The PDK used here is IHP SG13G2 with a modified .lib file: the timing, capacitance and power values were changed, while the .lef, .gds and wire RC files are unchanged. All results below are for the modified .lib, and differ from what the original PDK gives.

File: src/rtl/lcd_pkg.sv
// Definitions shared by the QC12864B (ST7920) 8-bit parallel bus reader and writer:
// command codes, the bus FSM states and the default 50 MHz timing.
package lcd_pkg;

    typedef enum logic [1:0] {
        CMD_RD_STAT = 2'b00,
        CMD_RD_DATA = 2'b01,
        CMD_WAIT    = 2'b10,
        CMD_ILLEGAL = 2'b11
    } lcd_cmd_e;

    typedef enum logic [2:0] {
        IDLE,
        SETUP,
        STROBE,
        HOLD,
        GAP
    } lcd_state_e;

    // Bus timing in 50 MHz clock cycles.
    localparam int unsigned LCD_T_AS      = 2;
    localparam int unsigned LCD_T_PW      = 16;
    localparam int unsigned LCD_T_H       = 2;
    localparam int unsigned LCD_T_GAP     = 40;
    localparam int unsigned LCD_MAX_POLLS = 1000;

    // Counter width able to hold the largest (duration - 1) load value.
    function automatic int unsigned tick_width(input int unsigned a, input int unsigned b,
                                               input int unsigned c, input int unsigned d);
        int unsigned m;
        m = a;
        if (b > m) m = b;
        if (c > m) m = c;
        if (d > m) m = d;
        return (m < 2) ? 1 : $clog2(m);
    endfunction

endpackage

File: src/rtl/lcd_tick_cnt.sv
// Loadable down-counter; done is high while the count sits at zero.
module lcd_tick_cnt #(
    parameter int unsigned W = 8
) (
    input  logic         clk,
    input  logic         rst_n,
    input  logic         load,
    input  logic [W-1:0] load_val,
    output logic         done
);

    logic [W-1:0] cnt_q, cnt_d;

    always_comb begin
        cnt_d = cnt_q;
        if (load) begin
            cnt_d = load_val;
        end else if (cnt_q != '0) begin
            cnt_d = cnt_q - 1'b1;
        end
    end

    always_ff @(posedge clk) begin
        if (!rst_n) cnt_q <= '0;
        else        cnt_q <= cnt_d;
    end

    assign done = (cnt_q == '0);

endmodule

File: src/rtl/st7920_bus_reader.sv
// Read-side bus master for the ST7920 in 8-bit parallel mode: status reads, data reads
// and a polled wait-until-not-busy. Control pins are muxed with the writer via bus_own.
module st7920_bus_reader
    import lcd_pkg::*;
#(
    parameter int unsigned T_AS      = LCD_T_AS,
    parameter int unsigned T_PW      = LCD_T_PW,
    parameter int unsigned T_H       = LCD_T_H,
    parameter int unsigned T_GAP     = LCD_T_GAP,
    parameter int unsigned MAX_POLLS = LCD_MAX_POLLS
) (
    input  logic       clk,
    input  logic       rst_n,
    input  logic       req,
    input  logic [1:0] cmd,
    output logic       ready,
    output logic       rd_valid,
    output logic [7:0] rd_data,
    output logic       busy_flag,
    output logic [6:0] addr_cnt,
    output logic       timeout,
    output logic       bus_own,
    output logic       RS,
    output logic       RW,
    output logic       EN,
    output logic       PSB,
    input  logic [7:0] DB
);

    localparam int unsigned CW = tick_width(T_AS, T_PW, T_H, T_GAP);
    localparam int unsigned PW = (MAX_POLLS > 1) ? $clog2(MAX_POLLS) : 1;
    localparam logic [PW-1:0] POLL_LAST = PW'(MAX_POLLS - 1);

    if (T_AS == 0 || T_PW == 0 || T_H == 0 || T_GAP == 0 || MAX_POLLS == 0) begin : g_bad_param
        $error("st7920_bus_reader: timing and poll parameters must be non-zero");
    end

    lcd_state_e     state_q, state_d;
    lcd_cmd_e       op_q, op_d;
    logic [PW-1:0]  poll_q, poll_d;
    logic           repoll_q, repoll_d;
    logic           illegal_q, illegal_d;
    logic [7:0]     rd_data_q, rd_data_d;
    logic           busy_q, busy_d;
    logic [6:0]     ac_q, ac_d;
    logic           timeout_q, timeout_d;
    logic           tick_load, tick_done, accept;
    logic [CW-1:0]  tick_val;

    lcd_tick_cnt #(.W(CW)) u_tick (
        .clk      (clk),
        .rst_n    (rst_n),
        .load     (tick_load),
        .load_val (tick_val),
        .done     (tick_done)
    );

    always_comb begin
        state_d   = state_q;
        op_d      = op_q;
        poll_d    = poll_q;
        repoll_d  = repoll_q;
        illegal_d = 1'b0;
        rd_data_d = rd_data_q;
        busy_d    = busy_q;
        ac_d      = ac_q;
        timeout_d = timeout_q;
        tick_load = 1'b0;
        tick_val  = '0;
        ready     = 1'b0;
        rd_valid  = illegal_q;

        unique case (state_q)
            IDLE: ready = 1'b1;
            SETUP: if (tick_done) begin
                state_d   = STROBE;
                tick_load = 1'b1;
                tick_val  = CW'(T_PW - 1);
            end
            STROBE: if (tick_done) begin
                state_d   = HOLD;
                tick_load = 1'b1;
                tick_val  = CW'(T_H - 1);
                rd_data_d = DB;
                if (op_q != CMD_RD_DATA) begin
                    busy_d = DB[7];
                    ac_d   = DB[6:0];
                end
                repoll_d = 1'b0;
                if (op_q == CMD_WAIT && DB[7]) begin
                    if (poll_q == POLL_LAST) timeout_d = 1'b1;
                    else                     repoll_d  = 1'b1;
                end
            end
            HOLD: if (tick_done) begin
                state_d   = GAP;
                tick_load = 1'b1;
                tick_val  = CW'(T_GAP - 1);
                rd_valid  = !repoll_q;
                if (repoll_q && poll_q != POLL_LAST) poll_d = poll_q + 1'b1;
            end
            GAP: if (tick_done) begin
                // A still-busy wait op loops straight back without releasing ready.
                if (repoll_q) begin
                    state_d   = SETUP;
                    tick_load = 1'b1;
                    tick_val  = CW'(T_AS - 1);
                end else begin
                    state_d = IDLE;
                    ready   = 1'b1;
                end
            end
            default: state_d = IDLE;
        endcase

        accept = req && ready;
        if (accept) begin
            if (cmd == CMD_ILLEGAL) begin
                state_d   = IDLE;
                illegal_d = 1'b1;
                timeout_d = 1'b1;
            end else begin
                state_d   = SETUP;
                tick_load = 1'b1;
                tick_val  = CW'(T_AS - 1);
                op_d      = lcd_cmd_e'(cmd);
                poll_d    = '0;
                repoll_d  = 1'b0;
                timeout_d = 1'b0;
            end
        end
    end

    always_ff @(posedge clk) begin
        if (!rst_n) begin
            state_q   <= IDLE;
            op_q      <= CMD_RD_STAT;
            poll_q    <= '0;
            repoll_q  <= 1'b0;
            illegal_q <= 1'b0;
            rd_data_q <= '0;
            busy_q    <= 1'b0;
            ac_q      <= '0;
            timeout_q <= 1'b0;
        end else begin
            state_q   <= state_d;
            op_q      <= op_d;
            poll_q    <= poll_d;
            repoll_q  <= repoll_d;
            illegal_q <= illegal_d;
            rd_data_q <= rd_data_d;
            busy_q    <= busy_d;
            ac_q      <= ac_d;
            timeout_q <= timeout_d;
        end
    end

    assign bus_own   = (state_q == SETUP) || (state_q == STROBE) || (state_q == HOLD);
    assign RW        = bus_own;
    assign RS        = bus_own && (op_q == CMD_RD_DATA);
    assign EN        = (state_q == STROBE);
    assign PSB       = 1'b1;
    assign rd_data   = rd_data_q;
    assign busy_flag = busy_q;
    assign addr_cnt  = ac_q;
    assign timeout   = timeout_q;

endmodule

File: config.mk
export PLATFORM = ihp-sg13g2
export DESIGN_NAME = st7920_bus_reader
export DESIGN_NICKNAME = d
export VERILOG_FILES = /design/src/rtl/lcd_pkg.sv /design/src/rtl/lcd_tick_cnt.sv /design/src/rtl/st7920_bus_reader.sv
export SDC_FILE = /design/constraint.sdc
export NUM_CORES = 1
export LEC_CHECK = 0
export BUFFER_PORTS_ARGS = -buffer_cell sg13g2_buf_2
export CAP_MARGIN = 15
export CORE_MARGIN = 20
export CORE_UTILIZATION = 61
export CTS_CLUSTER_SIZE = 4
export DETAILED_ROUTE_END_ITERATION = 6
export HOLD_SLACK_MARGIN = 0.05
export LIB_FILES = /design/modified/sg13g2_stdcell_typ_1p20V_25C.lib
export PLACE_DENSITY = 0.87
export SYNTH_ARGS = -nofsm -noshare
export SYNTH_HDL_FRONTEND = slang
export SYNTH_SLANG_ARGS = --single-unit
File: constraint.sdc
create_clock -name clk -period 2.5 [get_ports clk]
set_input_delay 0.125 -clock clk [delete_from_list [all_inputs] [get_ports clk]]
set_output_delay 0.125 -clock clk [all_outputs]
set_load 0.03 [all_outputs]
File: ihp-sg13g2_excerpts/config.mk
# From ihp-sg13g2/config.mk (excerpt)
# A value set with ?= is a default, which the design's own settings replace.
export DONT_USE_CELLS += \
sg13g2_lgcp_1 \
sg13g2_sighold \
sg13g2_slgcp_1 \
sg13g2_dfrbp_2
export IO_PLACER_V ?= Metal2
export IO_PLACER_H ?= Metal3
export MIN_ROUTING_LAYER    ?= Metal2
export MAX_ROUTING_LAYER    ?= Metal5
File: ihp-sg13g2_excerpts/tech.lef
# From ihp-sg13g2/lef/sg13g2_tech.lef (excerpt)
LAYER Metal2
  TYPE ROUTING ;
  DIRECTION VERTICAL ;
  PITCH 0.48 ;
  WIDTH 0.20 ;
END Metal2
LAYER Metal3
  TYPE ROUTING ;
  DIRECTION HORIZONTAL ;
  PITCH 0.42 ;
  WIDTH 0.20 ;
END Metal3
LAYER Metal4
  TYPE ROUTING ;
  DIRECTION VERTICAL ;
  PITCH 0.48 ;
  WIDTH 0.20 ;
END Metal4
LAYER Metal5
  TYPE ROUTING ;
  DIRECTION HORIZONTAL ;
  PITCH 0.42 ;
  WIDTH 0.20 ;
END Metal5
# From ihp-sg13g2/lef/sg13g2_stdcell.lef (excerpt)
SITE CoreSite
  CLASS CORE ;
  SIZE 0.48 BY 3.78 ;
END CoreSite
File: ihp-sg13g2_excerpts/setRC.tcl
# From ihp-sg13g2/setRC.tcl (excerpt)
# Resistance in kohm and capacitance in pF, per um of wire. Final timing uses extracted values instead.
set_layer_rc -layer Metal2 -resistance 2.53519E-03 -capacitance 1.69121E-04
set_layer_rc -layer Metal3 -resistance 1.54329E-03 -capacitance 1.82832E-04
set_layer_rc -layer Metal4 -resistance 6.31424E-04 -capacitance 1.66454E-04
set_layer_rc -layer Metal5 -resistance 6.84051E-04 -capacitance 8.57431E-05
set_wire_rc -signal -resistance 2.07259E-03 -capacitance 1.73072E-04
set_wire_rc -clock -resistance 2.48603E-03 -capacitance 1.44812E-04
File: ihp-sg13g2_excerpts/modified/cells.lib
/* modified .lib (not the original values) */
/* Excerpt of the modified library that the flow read. It holds, for a selection of cell families,
   the type with the most instances after synthesis of run 1. Some cells of the worst setup path
   after layout of run 1 are included. Some of that path's arcs have their delay table, with only
   the index points near the path's slews and loads. Further tables are examples, with their first
   few index points only. Everything else is left out. */
/* /design/modified/sg13g2_stdcell_typ_1p20V_25C.lib (modified) */
library (sg13g2_stdcell_typ_1p20V_25C) {
  delay_model : table_lookup;
  capacitive_load_unit (1,pf);
  leakage_power_unit : "1pW";
  time_unit : "1ns";
  voltage_unit : "1V";
  nom_voltage : 1.2;
  power_lut_template (POWER_7x7ds1) {
    variable_1 : input_transition_time;
    variable_2 : total_output_net_capacitance;
  }
  lu_table_template (TIMING_DELAY_7x7ds1) {
    variable_1 : input_net_transition;
    variable_2 : total_output_net_capacitance;
  }
  power_lut_template (passive_POWER_7x1ds1) {
    variable_1 : input_transition_time;
  }
  cell (sg13g2_a21oi_1) {
    area : 9.072;
    cell_leakage_power : 72.1205;
    pin (Y) {
      direction : "output";
      function : "!((A1*A2)+B1)";
      timing () {
        related_pin : "A1";
        timing_sense : negative_unate;
        timing_type : combinational;
        cell_rise (TIMING_DELAY_7x7ds1) {
          index_1 ("0.0186, 0.0966, 0.174");
          index_2 ("0.001, 0.0234");
          values ( \
            "0.0379973, 0.144749", \
            "0.0588447, 0.171041", \
            "0.0702566, 0.193146" \
          );
        }
      }
      internal_power () {
        related_pin : "B1";
        rise_power (POWER_7x7ds1) {
          index_1 ("0.0186, 0.0966");
          index_2 ("0.001, 0.0234, 0.039");
          values ( \
            "0.00171973, 0.00206285, 0.0020312", \
            "0.00167415, 0.00187201, 0.00190884" \
          );
        }
      }
    }
    pin (A1) {
      direction : "input";
      capacitance : 0.00286322;
    }
    pin (A2) {
      direction : "input";
      capacitance : 0.00289702;
    }
    pin (B1) {
      direction : "input";
      capacitance : 0.00273438;
    }
  }
  cell (sg13g2_and2_1) {
    area : 9.072;
    cell_leakage_power : 50.9157;
    pin (X) {
      direction : "output";
      function : "(A*B)";
      timing () {
        related_pin : "A";
        timing_sense : positive_unate;
        timing_type : combinational;
        cell_rise (TIMING_DELAY_7x7ds1) {
          index_1 ("0.0186, 0.0966, 0.174");
          index_2 ("0.001, 0.0234, 0.039");
          values ( \
            "0.0656345, 0.133731, 0.176997", \
            "0.0975023, 0.166563, 0.209753", \
            "0.118415, 0.188293, 0.231708" \
          );
        }
      }
    }
    pin (A) {
      direction : "input";
      capacitance : 0.00211032;
    }
    pin (B) {
      direction : "input";
      capacitance : 0.00210498;
    }
  }
  cell (sg13g2_buf_1) {
    area : 7.2576;
    cell_leakage_power : 40.8173;
    pin (X) {
      direction : "output";
      function : "A";
      timing () {
        related_pin : "A";
        timing_sense : positive_unate;
        timing_type : combinational;
        cell_fall (TIMING_DELAY_7x7ds1) {
          index_1 ("0.3294, 0.6408");
          index_2 ("0.0234, 0.039");
          values ( \
            "0.235453, 0.277758", \
            "0.287099, 0.329447" \
          );
        }
      }
    }
    pin (A) {
      direction : "input";
      capacitance : 0.00221812;
    }
  }
  cell (sg13g2_dfrbpq_1) {
    area : 48.9888;
    cell_leakage_power : 219.522;
    pin (Q) {
      direction : "output";
      function : "IQ";
      timing () {
        related_pin : "CLK";
        timing_sense : non_unate;
        timing_type : rising_edge;
        cell_fall (TIMING_DELAY_7x7ds1) {
          index_1 ("0.0186, 0.0966, 0.174");
          index_2 ("0.001, 0.0234, 0.039, 0.0648");
          values ( \
            "0.165085, 0.223756, 0.260792, 0.321919", \
            "0.205327, 0.264133, 0.301315, 0.36241", \
            "0.232379, 0.291154, 0.328296, 0.389372" \
          );
        }
      }
    }
    pin (CLK) {
      direction : "input";
      capacitance : 0.00199417;
      internal_power () {
        rise_power (passive_POWER_7x1ds1) {
          index_1 ("0.0186, 0.0966, 0.174");
          values ( \
            "0.0122619, 0.0118332, 0.0118625" \
          );
        }
      }
    }
    pin (D) {
      direction : "input";
      capacitance : 0.00102213;
    }
    pin (RESET_B) {
      direction : "input";
      capacitance : 0.0036624;
    }
    ff (IQ,IQN) {
      clear : "RESET_B'";
      clocked_on : "CLK";
      next_state : "D";
    }
  }
  cell (sg13g2_inv_1) {
    area : 5.4432;
    cell_leakage_power : 35.2818;
    pin (Y) {
      direction : "output";
      function : "!(A)";
      timing () {
        related_pin : "A";
        timing_sense : negative_unate;
        timing_type : combinational;
        cell_rise (TIMING_DELAY_7x7ds1) {
          index_1 ("0.0186, 0.0966");
          index_2 ("0.001, 0.0234");
          values ( \
            "0.0152179, 0.0628237", \
            "0.0294767, 0.0942605" \
          );
        }
      }
    }
    pin (A) {
      direction : "input";
      capacitance : 0.00240866;
    }
  }
  cell (sg13g2_mux2_1) {
    area : 18.144;
    cell_leakage_power : 165.047;
    pin (X) {
      direction : "output";
      function : "(!S*A0)+(S*A1)";
      timing () {
        related_pin : "A0";
        timing_sense : positive_unate;
        timing_type : combinational;
        cell_rise (TIMING_DELAY_7x7ds1) {
          index_1 ("0.0186, 0.0966");
          index_2 ("0.001, 0.0234");
          values ( \
            "0.104202, 0.197346", \
            "0.151042, 0.244625" \
          );
        }
      }
    }
    pin (A0) {
      direction : "input";
      capacitance : 0.00205761;
    }
    pin (A1) {
      direction : "input";
      capacitance : 0.00213461;
    }
    pin (S) {
      direction : "input";
      capacitance : 0.00373723;
    }
  }
  cell (sg13g2_nand2_1) {
    area : 7.2576;
    cell_leakage_power : 65.8089;
    pin (Y) {
      direction : "output";
      function : "!(A*B)";
      internal_power () {
        related_pin : "B";
        rise_power (POWER_7x7ds1) {
          index_1 ("0.0186, 0.0966");
          index_2 ("0.001, 0.0234");
          values ( \
            "0.0017647, 0.00189817", \
            "0.00162669, 0.00177502" \
          );
        }
      }
    }
    pin (A) {
      direction : "input";
      capacitance : 0.00245304;
    }
    pin (B) {
      direction : "input";
      capacitance : 0.0025314;
    }
  }
  cell (sg13g2_nand4_1) {
    area : 10.8864;
    pin (Y) {
      direction : "output";
      function : "!(A*B*C*D)";
      timing () {
        related_pin : "C";
        timing_sense : negative_unate;
        timing_type : combinational;
        cell_fall (TIMING_DELAY_7x7ds1) {
          index_1 ("0.3294, 0.6408");
          index_2 ("0.0234, 0.039");
          values ( \
            "0.320392, 0.433925", \
            "0.391431, 0.514963" \
          );
        }
      }
    }
    pin (A) {
      direction : "input";
      capacitance : 0.00244038;
    }
    pin (B) {
      direction : "input";
      capacitance : 0.00255879;
    }
    pin (C) {
      direction : "input";
      capacitance : 0.00257471;
    }
    pin (D) {
      direction : "input";
      capacitance : 0.00254944;
    }
  }
  cell (sg13g2_nor2_1) {
    area : 7.2576;
    cell_leakage_power : 63.8511;
    pin (Y) {
      direction : "output";
      function : "!(A+B)";
    }
    pin (A) {
      direction : "input";
      capacitance : 0.00273661;
    }
    pin (B) {
      direction : "input";
      capacitance : 0.00262715;
    }
  }
  cell (sg13g2_nor3_1) {
    area : 9.072;
    pin (Y) {
      direction : "output";
      function : "!(A+B+C)";
      timing () {
        related_pin : "C";
        timing_sense : negative_unate;
        timing_type : combinational;
        cell_fall (TIMING_DELAY_7x7ds1) {
          index_1 ("0.0966, 0.174, 0.3294");
          index_2 ("0.001, 0.0234");
          values ( \
            "0.0573823, 0.144526", \
            "0.0723705, 0.186082", \
            "0.0909899, 0.247929" \
          );
        }
      }
    }
    pin (A) {
      direction : "input";
      capacitance : 0.00270988;
    }
    pin (B) {
      direction : "input";
      capacitance : 0.00272003;
    }
    pin (C) {
      direction : "input";
      capacitance : 0.00260888;
    }
  }
  cell (sg13g2_nor4_2) {
    area : 21.7728;
    pin (Y) {
      direction : "output";
      function : "!(A+B+C+D)";
      timing () {
        related_pin : "A";
        timing_sense : negative_unate;
        timing_type : combinational;
        cell_rise (TIMING_DELAY_7x7ds1) {
          index_1 ("0.0966, 0.174");
          index_2 ("0.001, 0.0468, 0.078");
          values ( \
            "0.165359, 0.498665, 0.722566", \
            "0.18551, 0.522301, 0.746456" \
          );
        }
      }
    }
    pin (A) {
      direction : "input";
      capacitance : 0.00518299;
    }
    pin (B) {
      direction : "input";
      capacitance : 0.00514544;
    }
    pin (C) {
      direction : "input";
      capacitance : 0.00510485;
    }
    pin (D) {
      direction : "input";
      capacitance : 0.00498057;
    }
  }
  cell (sg13g2_o21ai_1) {
    area : 9.072;
    cell_leakage_power : 78.5168;
    pin (Y) {
      direction : "output";
      function : "!((A1+A2)*B1)";
      timing () {
        related_pin : "A1";
        timing_sense : negative_unate;
        timing_type : combinational;
        cell_rise (TIMING_DELAY_7x7ds1) {
          index_1 ("0.0186, 0.0966");
          index_2 ("0.001, 0.0234");
          values ( \
            "0.0507995, 0.169957", \
            "0.0724647, 0.194584" \
          );
        }
      }
    }
    pin (A1) {
      direction : "input";
      capacitance : 0.00343898;
    }
    pin (A2) {
      direction : "input";
      capacitance : 0.00340741;
    }
    pin (B1) {
      direction : "input";
      capacitance : 0.00327382;
    }
  }
  cell (sg13g2_or4_1) {
    area : 14.5152;
    cell_leakage_power : 59.5723;
    pin (X) {
      direction : "output";
      function : "(A+B+C+D)";
      timing () {
        related_pin : "A";
        timing_sense : positive_unate;
        timing_type : combinational;
        cell_rise (TIMING_DELAY_7x7ds1) {
          index_1 ("0.0186, 0.0966, 0.174");
          index_2 ("0.001, 0.0234");
          values ( \
            "0.0884905, 0.17972", \
            "0.144925, 0.235955", \
            "0.183923, 0.27657" \
          );
        }
      }
    }
    pin (A) {
      direction : "input";
      capacitance : 0.00258785;
    }
    pin (B) {
      direction : "input";
      capacitance : 0.00249715;
    }
    pin (C) {
      direction : "input";
      capacitance : 0.00246439;
    }
    pin (D) {
      direction : "input";
      capacitance : 0.00238229;
    }
  }
  cell (sg13g2_tiehi) {
    area : 7.2576;
    cell_leakage_power : 42.9689;
    pin (L_HI) {
      direction : "output";
      function : "1";
    }
  }
  cell (sg13g2_xnor2_1) {
    area : 14.5152;
    cell_leakage_power : 91.5405;
    pin (Y) {
      direction : "output";
      function : "!(A^B)";
      timing () {
        related_pin : "A";
        timing_sense : non_unate;
        timing_type : combinational;
        cell_rise (TIMING_DELAY_7x7ds1) {
          index_1 ("0.0186, 0.0966, 0.174");
          index_2 ("0.001, 0.0234, 0.039");
          values ( \
            "0.041341, 0.141675, 0.210024", \
            "0.0622727, 0.166123, 0.234748", \
            "0.0752759, 0.187239, 0.256457" \
          );
        }
      }
    }
    pin (A) {
      direction : "input";
      capacitance : 0.00460987;
    }
    pin (B) {
      direction : "input";
      capacitance : 0.00417241;
    }
  }
}
The following results are with the modified .lib, not the original.
Cells and area after synthesis of run 1, for the excerpt's cell types
{"cell_type": "dfrbpq_1", "count": 40, "total_area_um2": 1959.6}
{"cell_type": "nand2_1", "count": 24, "total_area_um2": 174.2}
{"cell_type": "nor2_1", "count": 21, "total_area_um2": 152.4}
{"cell_type": "a21oi_1", "count": 18, "total_area_um2": 163.3}
{"cell_type": "inv_1", "count": 15, "total_area_um2": 81.6}
{"cell_type": "and2_1", "count": 13, "total_area_um2": 117.9}
{"cell_type": "o21ai_1", "count": 13, "total_area_um2": 117.9}
{"cell_type": "nor3_1", "count": 10, "total_area_um2": 90.7}
{"cell_type": "xnor2_1", "count": 9, "total_area_um2": 130.6}
{"cell_type": "mux2_1", "count": 8, "total_area_um2": 145.2}
{"cell_type": "buf_1", "count": 8, "total_area_um2": 58.1}
{"cell_type": "nand4_1", "count": 6, "total_area_um2": 65.3}
{"cell_type": "or4_1", "count": 3, "total_area_um2": 43.5}
{"cell_type": "nor4_2", "count": 2, "total_area_um2": 43.5}
{"cell_type": "tiehi", "count": 1, "total_area_um2": 7.3}
{"cell_type": "other types (15)", "count": 42, "total_area_um2": 453.5}
{"cell_type": "total", "count": 233, "total_area_um2": 3804.7}

Slew, load and delay along the final worst setup path of run 1
With extracted wires. A load is pins plus wire; the timer also models wire resistance, so a delay can differ from the table's value at that load.
{"block": "layout_launch", "kind": "reg-to-reg", "launch_clk_at_ns": 0.2685}
{"cell_type": "dfrbpq_1", "arc": "CLK->Q", "edges": "rise->fall", "input_wire_delay_ns": 0.0000, "input_transition_ns": 0.0423, "output_load_pF": 0.0289, "cell_delay_ns": 0.2489}
{"cell_type": "nor4_2", "arc": "A->Y", "edges": "fall->rise", "input_wire_delay_ns": 0.0004, "input_transition_ns": 0.1008, "output_load_pF": 0.0268, "cell_delay_ns": 0.3545}
{"cell_type": "nand4_1", "arc": "C->Y", "edges": "rise->fall", "input_wire_delay_ns": 0.0004, "input_transition_ns": 0.3327, "output_load_pF": 0.0366, "cell_delay_ns": 0.4167}
{"cell_type": "buf_1", "arc": "A->X", "edges": "fall->fall", "input_wire_delay_ns": 0.0005, "input_transition_ns": 0.3844, "output_load_pF": 0.0345, "cell_delay_ns": 0.2745}
{"cell_type": "nor4_2", "arc": "B->Y", "edges": "fall->rise", "input_wire_delay_ns": 0.0003, "input_transition_ns": 0.1396, "output_load_pF": 0.0038, "cell_delay_ns": 0.1912}
{"cell_type": "nor3_1", "arc": "C->Y", "edges": "rise->fall", "input_wire_delay_ns": 0.0000, "input_transition_ns": 0.1252, "output_load_pF": 0.0034, "cell_delay_ns": 0.0731}
{"cell_type": "nor2_1", "arc": "B->Y", "edges": "fall->rise", "input_wire_delay_ns": 0.0000, "input_transition_ns": 0.0674, "output_load_pF": 0.0016, "cell_delay_ns": 0.0647}
{"block": "layout_path_end", "arrival_time_ns": 1.8937, "t_required_ns": 2.6396, "setup_slack_ns": 0.7458}

The following results are with the modified .lib, not the original.
==> metrics.csv, run 1 <==
stage;metric;value;unit
timing;final-report max-slew violation count;0;
timing;setup repair after global routing missed its margin;no;
placement;routability congestion estimate;0.528;
yosys;Avg Synthesized Cell Area;16.3;µm²
timing;final critical-path share of the clock period;70.2;%
layout;footprint of the flip-flops and latches;1960;µm²
timing;Setup Viol. Count Final;0;
clock_tree;# resized after CTS;0;
floorplan;n_taps;0;
yosys;Post-synth top flop;sg13g2_dfrbpq_1;
timing;slew at the pin with the worst max-slew slack;0.384;ns
placement;worst setup slack before clock tree synthesis;0.778;ns
floorplan;total die area;14200;µm²
drt;number of iterations in the first detailed-routing pass;4;
drt;detailed-route wire length per cell;21.6;µm
yosys;cell type with the highest aggregate area in the netlist;sg13g2_dfrbpq_1;
setup_path;worst stage delay on the critical path;0.42;ns
timing;final hold violation count;0;
setup_path;nature of the critical path endpoint;flop;
clock_tree;number of buffers inserted to repair setup after CTS;0;
yosys;most used standard cells in the synthesized netlist;40 x sg13g2_dfrbpq_1, 24 x sg13g2_nand2_1, 21 x sg13g2_nor2_1;
timing;Post-Route Setup TNS;0;ns
timing;Clock Skews;0.00570;ns
global_routing;wire length of the first global-routing pass;11200;µm
setup_path;most used cell along the critical path;sg13g2_nor4_2;
drt;DRC errors left;0;
clock_tree;TritonCTS Sinks;40;
yosys;share of the synthesized area in the top cell type;51.5;%
timing;top achievable clock speed;570;MHz
yosys;most frequent cell after synthesis;sg13g2_dfrbpq_1;
floorplan;number of rows in the core area;20;
placement;placement-stage cell area;4390;µm²
layout;net count reported at finish;341;
clock_tree;clock slew seen by the registers of the worst setup and hold paths;0.04;ns
yosys;main area contributors after synthesis;sg13g2_dfrbpq_1 52%, sg13g2_nand2_1 4.6%, sg13g2_a21oi_1 4.3%, sg13g2_nor2_1 4.0%, sg13g2_mux2_1 3.8%;
drt;Via-to-Cell Ratio;5.63;
global_routing;total global routing overflow;0;
global_routing;number of antenna violations at the first check in global routing;0;
floorplan;Core ar.;5950;µm²
power_and_ir_drop;worst vdd rail ir drop;4280;µV
floorplan;die width;119;µm
power_and_ir_drop;pwr/cell area;359;nW/µm²
drt;count of routing violations after the opening detailed-route iteration;128;
timing;min Tclk post-route;1.75;ns
drt;highest routing layer actually used;Metal4;
drt;Detail Route Metal3 WL;2800;µm
global_routing;global routing usage summed across all routing layers;7.11;%
yosys;netlist area before placement;3800;µm²
layout;fill cell instance count of the final layout;270;
outcome;result of the run;finished clean;
clock_tree;cts hold-fix bufs;10;
placement;total half-perimeter wirelength after legalization and detailed placement;5500;µm
layout;multi-input logic area;1670;µm²
floorplan;overall die height;119;µm
layout;post-route design area;4690;µm²
floorplan;number of top-level pins;37;
setup_path;worst endpoint data arrival time;1.89;ns
timing;post-route worst hold slack;0.0736;ns
clock_tree;buffers from clock root to sink, at most;2;
yosys;count of unique library cells instantiated by Yosys;30;
timing;slew margin rel.;84.7;%
global_routing;number of global-route vias before repair;1824;
yosys;count of synthesis-stage warnings from yosys;1;
setup_path;Slowest-stage cell, CP;sg13g2_nand4_1;
power_and_ir_drop;leakage dissipation;0.0617;µW
clock_tree;CTS tree;built;
placement;count of buffers from port buffering;35;
timing;setup slack of the critical path after layout;0.746;ns
min_path;path category of the worst min-delay check;primary input to flop;
run;Maximum Capacitance Violations;0;
layout;layout-stage area growth over the synthesis result;23.2;%
timing;pins over their fanout limit;0;
drt;ANT nets after route;0;
setup_path;cells along the critical path;nor4_2 > nand4_1 > buf_1 > nor4_2 > nor3_1 > nor2_1;
layout;share of post-route cells with drive strength above 1;14.4;%
global_routing;largest net degree at the start of global routing;9;
clock_tree;insertion delay of the later-clocked pin in the worst-skew pair;0.27;ns
layout;final core area utilization;78.8;%
drt;routed wl Metal4;267;µm
yosys;total of flip-flops plus latches after synthesis;40;
clock_tree;clock root cell;sg13g2_buf_4;
floorplan;Initial Util;63.9;%
drt;sum of routed wire segments on Metal2;3970;µm
drt;routed via count;1834;
clock_tree;TritonCTS Buffers;9;
yosys;gate count after technology mapping;233;
yosys;portion of the post-synthesis area used by sequential elements;51.5;%
drt;wirelength, routed;7040;µm
setup_path;critical path required time;2.64;ns
setup_path;biggest fanout along the worst timing path;7;
layout;antenna fix cells;0;
clock_tree;CTS H-tree depth;3;
setup_path;type of the worst setup path;flop to flop;
setup_path;Critical Path Source Type;flop;
==> placed cells by master, fill, tap and decap left out, drive strengths merged, types with 2 or more instances in the layout <==
cell type     n
inv          15
a221oi        3
and2         13
dlygate4sd3  10
or3           2
xnor2         9
a22oi         3
nor3         10
nand2b       10
nor4          5
a21oi        19
nor2         21
nor2b         4
mux2          8
nand3         6
nand2        24
nand3b        2
xor2          2
nand4         6
dfrbpq       40
buf          54
o21ai        13
or4           3
tiehi        41
==> path summary, 6_finish.rpt <==
| kind | from | to | slack [ns] | depth (start not counted) |
|---|---|---|---|---|
| worst max register to register | u_tick.cnt_q[0]$_SDFFE_PN0P_ | timeout$_SDFFE_PN0P_ | 0.75 | 6 |
| worst min-delay path | rst_n | state_q[0]$_SDFFE_PN0P_ | 0.07 | 3 |
| worst max-delay path | u_tick.cnt_q[0]$_SDFFE_PN0P_ | timeout$_SDFFE_PN0P_ | 0.75 | 6 |
| worst min register to register | addr_cnt[0]$_SDFFE_PN0P_ | addr_cnt[0]$_SDFFE_PN0P_ | 0.30 | 2 |
==> cell type report <==
| cell class | count | area share, % |
|---|---|---|
| tie | 41 | 6.35 |
| inverter | 15 | 1.74 |
| timing repair buffer | 55 | 11.8 |
| multi-input combinational | 166 | 35.5 |
| sequential | 40 | 41.8 |
| clock buffer | 9 | 2.79 |
==> per-stage QoR <==
| stage | power [µW] | cells |
|---|---|---|
| floorplan | 1370 | 273 |
| global placement | 1470 | 307 |
| detailed placement | 1480 | 307 |
| CTS | 1680 | 326 |
| global route | 1760 | 326 |
| finish | 1680 | 326 |
==> worst max-delay path, delay by kind of cell, from the launching register on <==
kind / cells / cell delay (ns)
DFF: 1 / 0.25
and+or+nand+nor: 5 / 1.09
buffers and inverters: 1 / 0.27
==> cell families (layout without fill, tap and decap cells) <==
kind of cell | Yosys count | in the layout | share of synthesized area [%]
other | 1 | 41 | 0.191
DFF | 40 | 40 | 51.5
muxes | 8 | 8 | 3.82
buffers and inverters | 26 | 79 | 4.53
AOI/OAI and AO/OA | 38 | 38 | 9.77
xor gates and xnor gates | 11 | 11 | 4.20
and+or+nand+nor | 109 | 109 | 26.0
==> registers in the layout (all words and copies together), names as in the netlist <==
register / flops
busy_flag: 1
repoll_q: 1
timeout: 1
op_q: 2
rd_data: 8
u_tick.cnt_q: 6
poll_q: 10
illegal_q: 1
state_q: 3
addr_cnt: 7
==> where the power goes <==
group	internal (µW)	switching [µW]
clock network	86.4	116
registers	1060	40.1
logic	123	258
total	1270	414
==> routing by layer <==
layer,GRT usage (%),up-vias
Metal5,0,-
Metal4,0.137,0
Metal3,9.60,52
Metal2,20.2,814
Metal1,-,968
No activity file was read; power rests on OpenSTA's default activity.
==> inputs of run 2 (changes only) <==
- ABC_AREA: default -> 1
- CORE_UTILIZATION: 61 -> 56
- PLACE_DENSITY: 0.87 -> 0.81
- clock period: 2.5 -> 1.7 ns (I/O delays scaled with it)
The following results are with the modified .lib, not the original.
==> metrics.csv, run 2 <==
stage;metric;value;unit;change
power_and_ir_drop;leakage dissipation;0.0741;µW;+20%
timing;post-route worst hold slack;0.0655;ns;-0.00808 ns
layout;Most flops, register;poll_q;;
floorplan;overall die height;121;µm;+1.9%
global_routing;wire length of the first global-routing pass;10700;µm;-4.9%
clock_tree;insertion delay of the later-clocked pin in the worst-skew pair;0.27;ns;about the same
layout;share of post-route cells with drive strength above 1;17.4;%;+3.0 points
drt;count of routing violations after the opening detailed-route iteration;82;;-36%
global_routing;global routing usage summed across all routing layers;6.71;%;-0.41 points
clock_tree;# resized after CTS;0;;unchanged
clock_tree;CTS H-tree depth;3;;unchanged
yosys;cell type with the highest aggregate area in the netlist;sg13g2_dfrbpq_1;;
clock_tree;number of buffers inserted to repair setup after CTS;0;;unchanged
yosys;most used standard cells in the synthesized netlist;57 x sg13g2_inv_1, 40 x sg13g2_dfrbpq_1, 21 x sg13g2_nand2_1;;
layout;flip-flop count of the largest register after layout;10;;unchanged
drt;Via-to-Cell Ratio;5.26;;-6.6%
clock_tree;TritonCTS Buffers;9;;unchanged
power_and_ir_drop;design internal power;2060;µW;+62%
setup_path;nature of the critical path endpoint;flop;;
setup_path;cells along the critical path;inv_2 > nand3_1 > inv_2 > nand4_1 > o21ai_1 > nand2_2 > inv_2 > nand4_1 > dlygate4sd3_1 > inv_1;;
timing;slew at the pin with the worst max-slew slack;0.285;ns;-0.0989 ns
placement;routability congestion estimate;0.512;;-3.0%
global_routing;number of global-route vias before repair;1848;;+1.3%
timing;setup repair after global routing missed its margin;no;;
drt;wirelength, routed;6600;µm;-6.2%
timing;Clock Skews;0.00578;ns;+0.0000826 ns
timing;final critical-path share of the clock period;92.8;%;+23 points
setup_path;Critical Path Source Type;flop;;
floorplan;Initial Util;60.7;%;-3.3 points
yosys;most frequent cell after synthesis;sg13g2_inv_1;;
yosys;count of unique library cells instantiated by Yosys;22;;-27%
timing;slew margin rel.;88.6;%;+3.9 points
drt;routed via count;1808;;-1.4%
drt;ANT nets after route;0;;unchanged
run;Maximum Capacitance Violations;0;;unchanged
setup_path;most used cell along the critical path;sg13g2_inv_2;;
setup_path;Slowest-stage cell, CP;sg13g2_dlygate4sd3_1;;
timing;min Tclk post-route;1.58;ns;-0.176 ns
floorplan;number of top-level pins;37;;unchanged
layout;net count reported at finish;359;;+5.3%
yosys;gate count after technology mapping;251;;+7.7%
clock_tree;TritonCTS Sinks;40;;unchanged
layout;most frequent cells in the layout;57 x sg13g2_inv_1, 41 x sg13g2_tiehi, 40 x sg13g2_dfrbpq_1;;
yosys;netlist area before placement;3700;µm²;-2.8%
setup_path;worst endpoint data arrival time;1.74;ns;-0.15 ns
drt;DRC errors left;0;;unchanged
global_routing;total global routing overflow;0;;unchanged
setup_path;type of the worst setup path;flop to flop;;
power_and_ir_drop;pwr/cell area;641;nW/µm²;+78%
yosys;Post-synth top flop;sg13g2_dfrbpq_1;;
min_path;path category of the worst min-delay check;primary input to flop;;
floorplan;number of rows in the core area;20;;unchanged
power_and_ir_drop;clock share of power;10.3;%;-1.7 points
power_and_ir_drop;worst vdd rail ir drop;3620;µV;-15%
floorplan;total die area;14700;µm²;+3.9%
drt;detailed-route wire length per cell;19.2;µm;-11%
timing;final hold violation count;0;;unchanged
power_and_ir_drop;switching part of the total;29.6;%;+5.0 points
clock_tree;clock slew seen by the registers of the worst setup and hold paths;0.05;ns;about the same
floorplan;n_taps;0;;unchanged
power_and_ir_drop;sequential share of power;60.6;%;-4.7 points
layout;fill cell instance count of the final layout;296;;+9.6%
yosys;main area contributors after synthesis;sg13g2_dfrbpq_1 53%, sg13g2_inv_1 8.4%, sg13g2_nand3_1 4.2%, sg13g2_nand2_1 4.1%, sg13g2_o21ai_1 3.9%;;
global_routing;number of antenna violations at the first check in global routing;0;;unchanged
placement;count of buffers from port buffering;35;;unchanged
clock_tree;clock root cell;sg13g2_buf_4;;
yosys;Avg Synthesized Cell Area;14.7;µm²;-9.8%
power_and_ir_drop;switching power summed over all nets;867;µW;+110%
yosys;total of flip-flops plus latches after synthesis;40;;unchanged
placement;total half-perimeter wirelength after legalization and detailed placement;5050;µm;-8.1%
yosys;share of the synthesized area in the top cell type;53.0;%;+1.5 points
setup_path;critical path required time;1.86;ns;-0.78 ns
clock_tree;CTS tree;built;;
timing;pins over their fanout limit;0;;unchanged
layout;layout-stage area growth over the synthesis result;23.6;%;
setup_path;biggest fanout along the worst timing path;4;;-3
floorplan;Core ar.;6100;µm²;+2.4%
layout;antenna fix cells;0;;unchanged
clock_tree;buffers from clock root to sink, at most;2;;unchanged
timing;top achievable clock speed;634;MHz;+11%
drt;number of iterations in the first detailed-routing pass;4;;unchanged
yosys;count of synthesis-stage warnings from yosys;1;;unchanged
yosys;portion of the post-synthesis area used by sequential elements;53.0;%;+1.5 points
timing;final-report max-slew violation count;0;;unchanged
layout;most frequent standard cell in the layout excluding fill and tap cells;sg13g2_inv_1;;
outcome;result of the run;finished clean;;
floorplan;die width;121;µm;+1.9%
timing;Setup Viol. Count Final;0;;unchanged
global_routing;largest net degree at the start of global routing;9;;unchanged
power_and_ir_drop;part of the power in combinational logic;29.2;%;+6.6 points
setup_path;worst stage delay on the critical path;0.49;ns;+0.07 ns
timing;Post-Route Setup TNS;0;ns;unchanged
-- run 2: area by class of cell --
type | instances | area [µm²] | share of cell area, %
clock buffers | 9 | 131 | 2.86
inverters | 68 | 394 | 8.62
multi-input cells | 135 | 1260 | 27.6
flip-flops and latches | 40 | 1960 | 42.9
tie cells | 41 | 298 | 6.51
repair buffers | 51 | 524 | 11.5
-- run 2: repair_timing --
| action | in CTS | in global routing |
|---|---|---|
| setup endpoints to repair | 0 | 0 |
| endpoints found under the hold margin | 16 | 0 |
| hold buffers | 10 | 0 |
-- run 2: stage by stage --
stage               utilization, %  total power [µW]  worst slack (ns)  cells  area [µm²]
floorplan                        -              2390             0.384    291        3990
global placement              70.1              2610             0.284    325        4270
detailed placement            70.1              2640             0.244    325        4270
CTS                           74.9              2940             0.138    344        4570
global route                  74.9              3100           0.00143    344        4570
finish                        74.9              2930             0.122    344        4570
-- run 2: per-layer routing --
| metal | GRT usage (%) | wire, µm | vias to the layer above |
|---|---|---|---|
| Metal1 | - | - | 974 |
| Metal2 | 18.6 | 3750 | 791 |
| Metal3 | 9.42 | 2680 | 43 |
| Metal4 | 0 | 176 | 0 |
| Metal5 | 0 | 0 | - |
-- run 2: critical path: cells and delay by family, from the launching register on --
family          cells  cell delay [ns]
buf+inv             5             0.62
simple gates        4             0.48
flops               1             0.21
compound gates      1             0.16
-- run 2: cell families after synthesis --
group	Yosys count	share of synthesized area [%]
and+or+nand+nor	94	22.4
buffers and inverters	75	12.7
AOI/OAI and AO/OA	40	11.3
DFF	40	53.0
xor gates and xnor gates	1	0.393
other	1	0.196
-- run 2: power groups by stage --
stage / combinational [µW] / sequential (µW) / clock, µW
global route: 965 / 1790 / 346
finish: 854 / 1770 / 300
CTS: 857 / 1770 / 311
detailed placement: 844 / 1790 / 0
global placement: 828 / 1790 / 0
floorplan: 525 / 1870 / 0
-- run 2: worst paths after layout --
check                                             startpoint  slack, ns                       end  depth (start not counted)
worst max register to register  u_tick.cnt_q[1]$_SDFFE_PN0P_       0.12      illegal_q$_SDFF_PN0_                         10
worst max-delay path            u_tick.cnt_q[1]$_SDFFE_PN0P_       0.12      illegal_q$_SDFF_PN0_                         10
worst min register to register          poll_q[7]$_SDFF_PN0_       0.29      poll_q[7]$_SDFF_PN0_                          2
worst min-delay path                                   DB[0]       0.07  addr_cnt[0]$_SDFFE_PN0P_                          4
==> inputs of run 3 (changes only) <==
- CORE_UTILIZATION: 56 -> 60
- PLACE_DENSITY: 0.81 -> 0.86
- clock period: 1.7 -> 1.95 ns (I/O delays scaled with it)
The following results are with the modified .lib, not the original.
==> metrics.csv, run 3 (synthesis gave the netlist of run 2 again) <==
stage;metric;value;unit;change
placement;count of buffers from port buffering;35;;unchanged
timing;final-report max-slew violation count;0;;unchanged
global_routing;total global routing overflow;0;;unchanged
layout;share of post-route cells with drive strength above 1;17.5;%;+0.10 points
global_routing;largest net degree at the start of global routing;9;;unchanged
setup_path;cells along the critical path;inv_2 > nand3_1 > inv_2 > nand4_1 > o21ai_1 > nand2_2 > inv_2 > nand4_1 > dlygate4sd3_1 > inv_1;;
drt;detailed-route wire length per cell;18.5;µm;-3.5%
layout;antenna fix cells;0;;unchanged
power_and_ir_drop;pwr/cell area;562;nW/µm²;-12%
setup_path;Slowest-stage cell, CP;sg13g2_dlygate4sd3_1;;
clock_tree;CTS H-tree depth;3;;unchanged
min_path;Hold Startpoint;DB[6];;
timing;setup repair after global routing missed its margin;no;;
timing;post-route worst hold slack;0.0672;ns;+0.00168 ns
drt;routed via count;1751;;-3.2%
placement;total half-perimeter wirelength after legalization and detailed placement;5130;µm;+1.5%
floorplan;Initial Util;62.5;%;+1.9 points
floorplan;overall die height;119;µm;-2.3%
setup_path;Critical Path Source Type;flop;;
clock_tree;clock root cell;sg13g2_buf_4;;
drt;Via-to-Cell Ratio;5.12;;-2.6%
drt;wirelength, routed;6330;µm;-4.0%
layout;layout-stage area growth over the synthesis result;22.2;%;
setup_path;biggest fanout along the worst timing path;4;;unchanged
min_path;Hold Path Stages;4;;unchanged
placement;placement-stage cell area;4290;µm²;+0.34%
layout;most frequent standard cell in the layout excluding fill and tap cells;sg13g2_inv_1;;
outcome;result of the run;finished clean;;
layout;most frequent cells in the layout;57 x sg13g2_inv_1, 41 x sg13g2_tiehi, 40 x sg13g2_dfrbpq_1;;
timing;min Tclk post-route;1.59;ns;+0.0165 ns
clock_tree;TritonCTS Sinks;40;;unchanged
setup_path;worst stage delay on the critical path;0.51;ns;+0.02 ns
floorplan;number of rows in the core area;20;;unchanged
drt;DRC errors left;0;;unchanged
layout;final core area utilization;76.4;%;+1.4 points
setup_path;reg2reg path depth;10;;unchanged
setup_path;type of the worst setup path;flop to flop;;
min_path;path category of the worst min-delay check;primary input to flop;;
timing;final hold violation count;0;;unchanged
clock_tree;# resized after CTS;0;;unchanged
setup_path;most used cell along the critical path;sg13g2_inv_2;;
drt;count of routing violations after the opening detailed-route iteration;64;;-22%
timing;Clock Skews;0.00726;ns;+0.00148 ns
floorplan;number of top-level pins;37;;unchanged
clock_tree;insertion delay of the later-clocked pin in the worst-skew pair;0.28;ns;about the same
floorplan;n_taps;0;;unchanged
timing;Post-Route Setup TNS;0;ns;unchanged
setup_path;worst endpoint data arrival time;1.75;ns;about the same
layout;Most flops, register;poll_q;;
global_routing;global routing usage summed across all routing layers;6.71;%;about the same
clock_tree;clock slew seen by the registers of the worst setup and hold paths;0.05;ns;about the same
timing;slew at the pin with the worst max-slew slack;0.289;ns;+0.00369 ns
floorplan;total die area;14000;µm²;-4.5%
setup_path;startpoint of the most critical setup path;u_tick.cnt_q[0]$_SDFFE_PN0P_;;
timing;pins over their fanout limit;0;;unchanged
clock_tree;CTS tree;built;;
floorplan;Core ar.;5910;µm²;-3.0%
setup_path;Reg2Reg Launch Point;u_tick.cnt_q[0]$_SDFFE_PN0P_;;
global_routing;number of global-route vias before repair;1748;;-5.4%
drt;ANT nets after route;0;;unchanged
power_and_ir_drop;leakage dissipation;0.0668;µW;-9.8%
power_and_ir_drop;worst vdd rail ir drop;8010;µV;+120%
layout;net count reported at finish;357;;-0.56%
timing;final critical-path share of the clock period;81.8;%;-11 points
run;Maximum Capacitance Violations;0;;unchanged
clock_tree;buffers from clock root to sink, at most;2;;unchanged
timing;Setup Viol. Count Final;0;;unchanged
floorplan;die width;119;µm;-2.3%
setup_path;nature of the critical path endpoint;flop;;
clock_tree;TritonCTS Buffers;9;;unchanged
placement;routability congestion estimate;0.512;;about the same
layout;flip-flop count of the largest register after layout;10;;unchanged
global_routing;number of antenna violations at the first check in global routing;0;;unchanged
layout;post-route design area;4520;µm²;-1.1%
drt;number of iterations in the first detailed-routing pass;4;;unchanged
timing;slew margin rel.;88.5;%;-0.15 points
setup_path;critical path required time;2.10;ns;+0.24 ns
timing;top achievable clock speed;627;MHz;-1.0%
global_routing;wire length of the first global-routing pass;10200;µm;-4.1%
## run 3: cell types whose count changed in the layout (fill, tap and decap cells not counted)
| cell | delta |
|---|---|
| sg13g2_dlygate4sd3_1 | -4 |
| sg13g2_buf_1 | +2 |
## run 3: path summary, 6_finish.rpt
| kind | to | slack [ns] |
|---|---|---|
| setup / recovery | illegal_q$_SDFF_PN0_ | 0.36 |
| hold / removal | rd_data[6]$_SDFFE_PN0P_ | 0.07 |
| setup reg to reg | illegal_q$_SDFF_PN0_ | 0.36 |
| hold reg to reg | poll_q[7]$_SDFF_PN0_ | 0.28 |
## run 3: cell type report
| class | instances | area (µm²) |
|---|---|---|
| Sequential cell | 40 | 1960 |
| Tie cell | 41 | 298 |
| Clock buffer | 9 | 131 |
| Multi-Input combinational cell | 135 | 1260 |
| Timing Repair Buffer | 49 | 474 |
| Inverter | 68 | 394 |
| Fill cell | 287 | 1400 |
## run 3: per-stage QoR
stage	instances	total power (µW)	setup WS (ns)
2_1_floorplan	291	2090	0.634
3_3_place_gp	327	2270	0.567
3_5_place_dp	327	2300	0.523
4_1_cts	340	2560	0.393
5_1_grt	342	2690	0.256
6_report	342	2540	0.356
## run 3: routing by layer
metal / global-route usage (%) / part of all wire (%) / wire, µm
Metal3: 9.01 / 39 / 2470
Metal2: 19.2 / 58 / 3680
Metal5: 0 / 0 / 0
Metal4: 0 / 3.0 / 190
## run 3: critical path, delay by kind of cell, from the launching register on
kind | cells | cell delay, ns
buffers and inverters | 5 | 0.63
DFF | 1 | 0.22
AOI/OAI and AO/OA | 1 | 0.14
and+or+nand+nor | 4 | 0.49
## run 3: repair_timing
item / 4_1_cts / 5_1_grt
setup buffers: 0 / 0
endpoints found under the hold margin: 7 / 3
hold buffers: 4 / 2
## run 3: report_power, final
part           switching (µW)  internal [µW]
Combinational             539            200
Sequential               61.4           1490
Clock                     141            111
Total                     741           1800
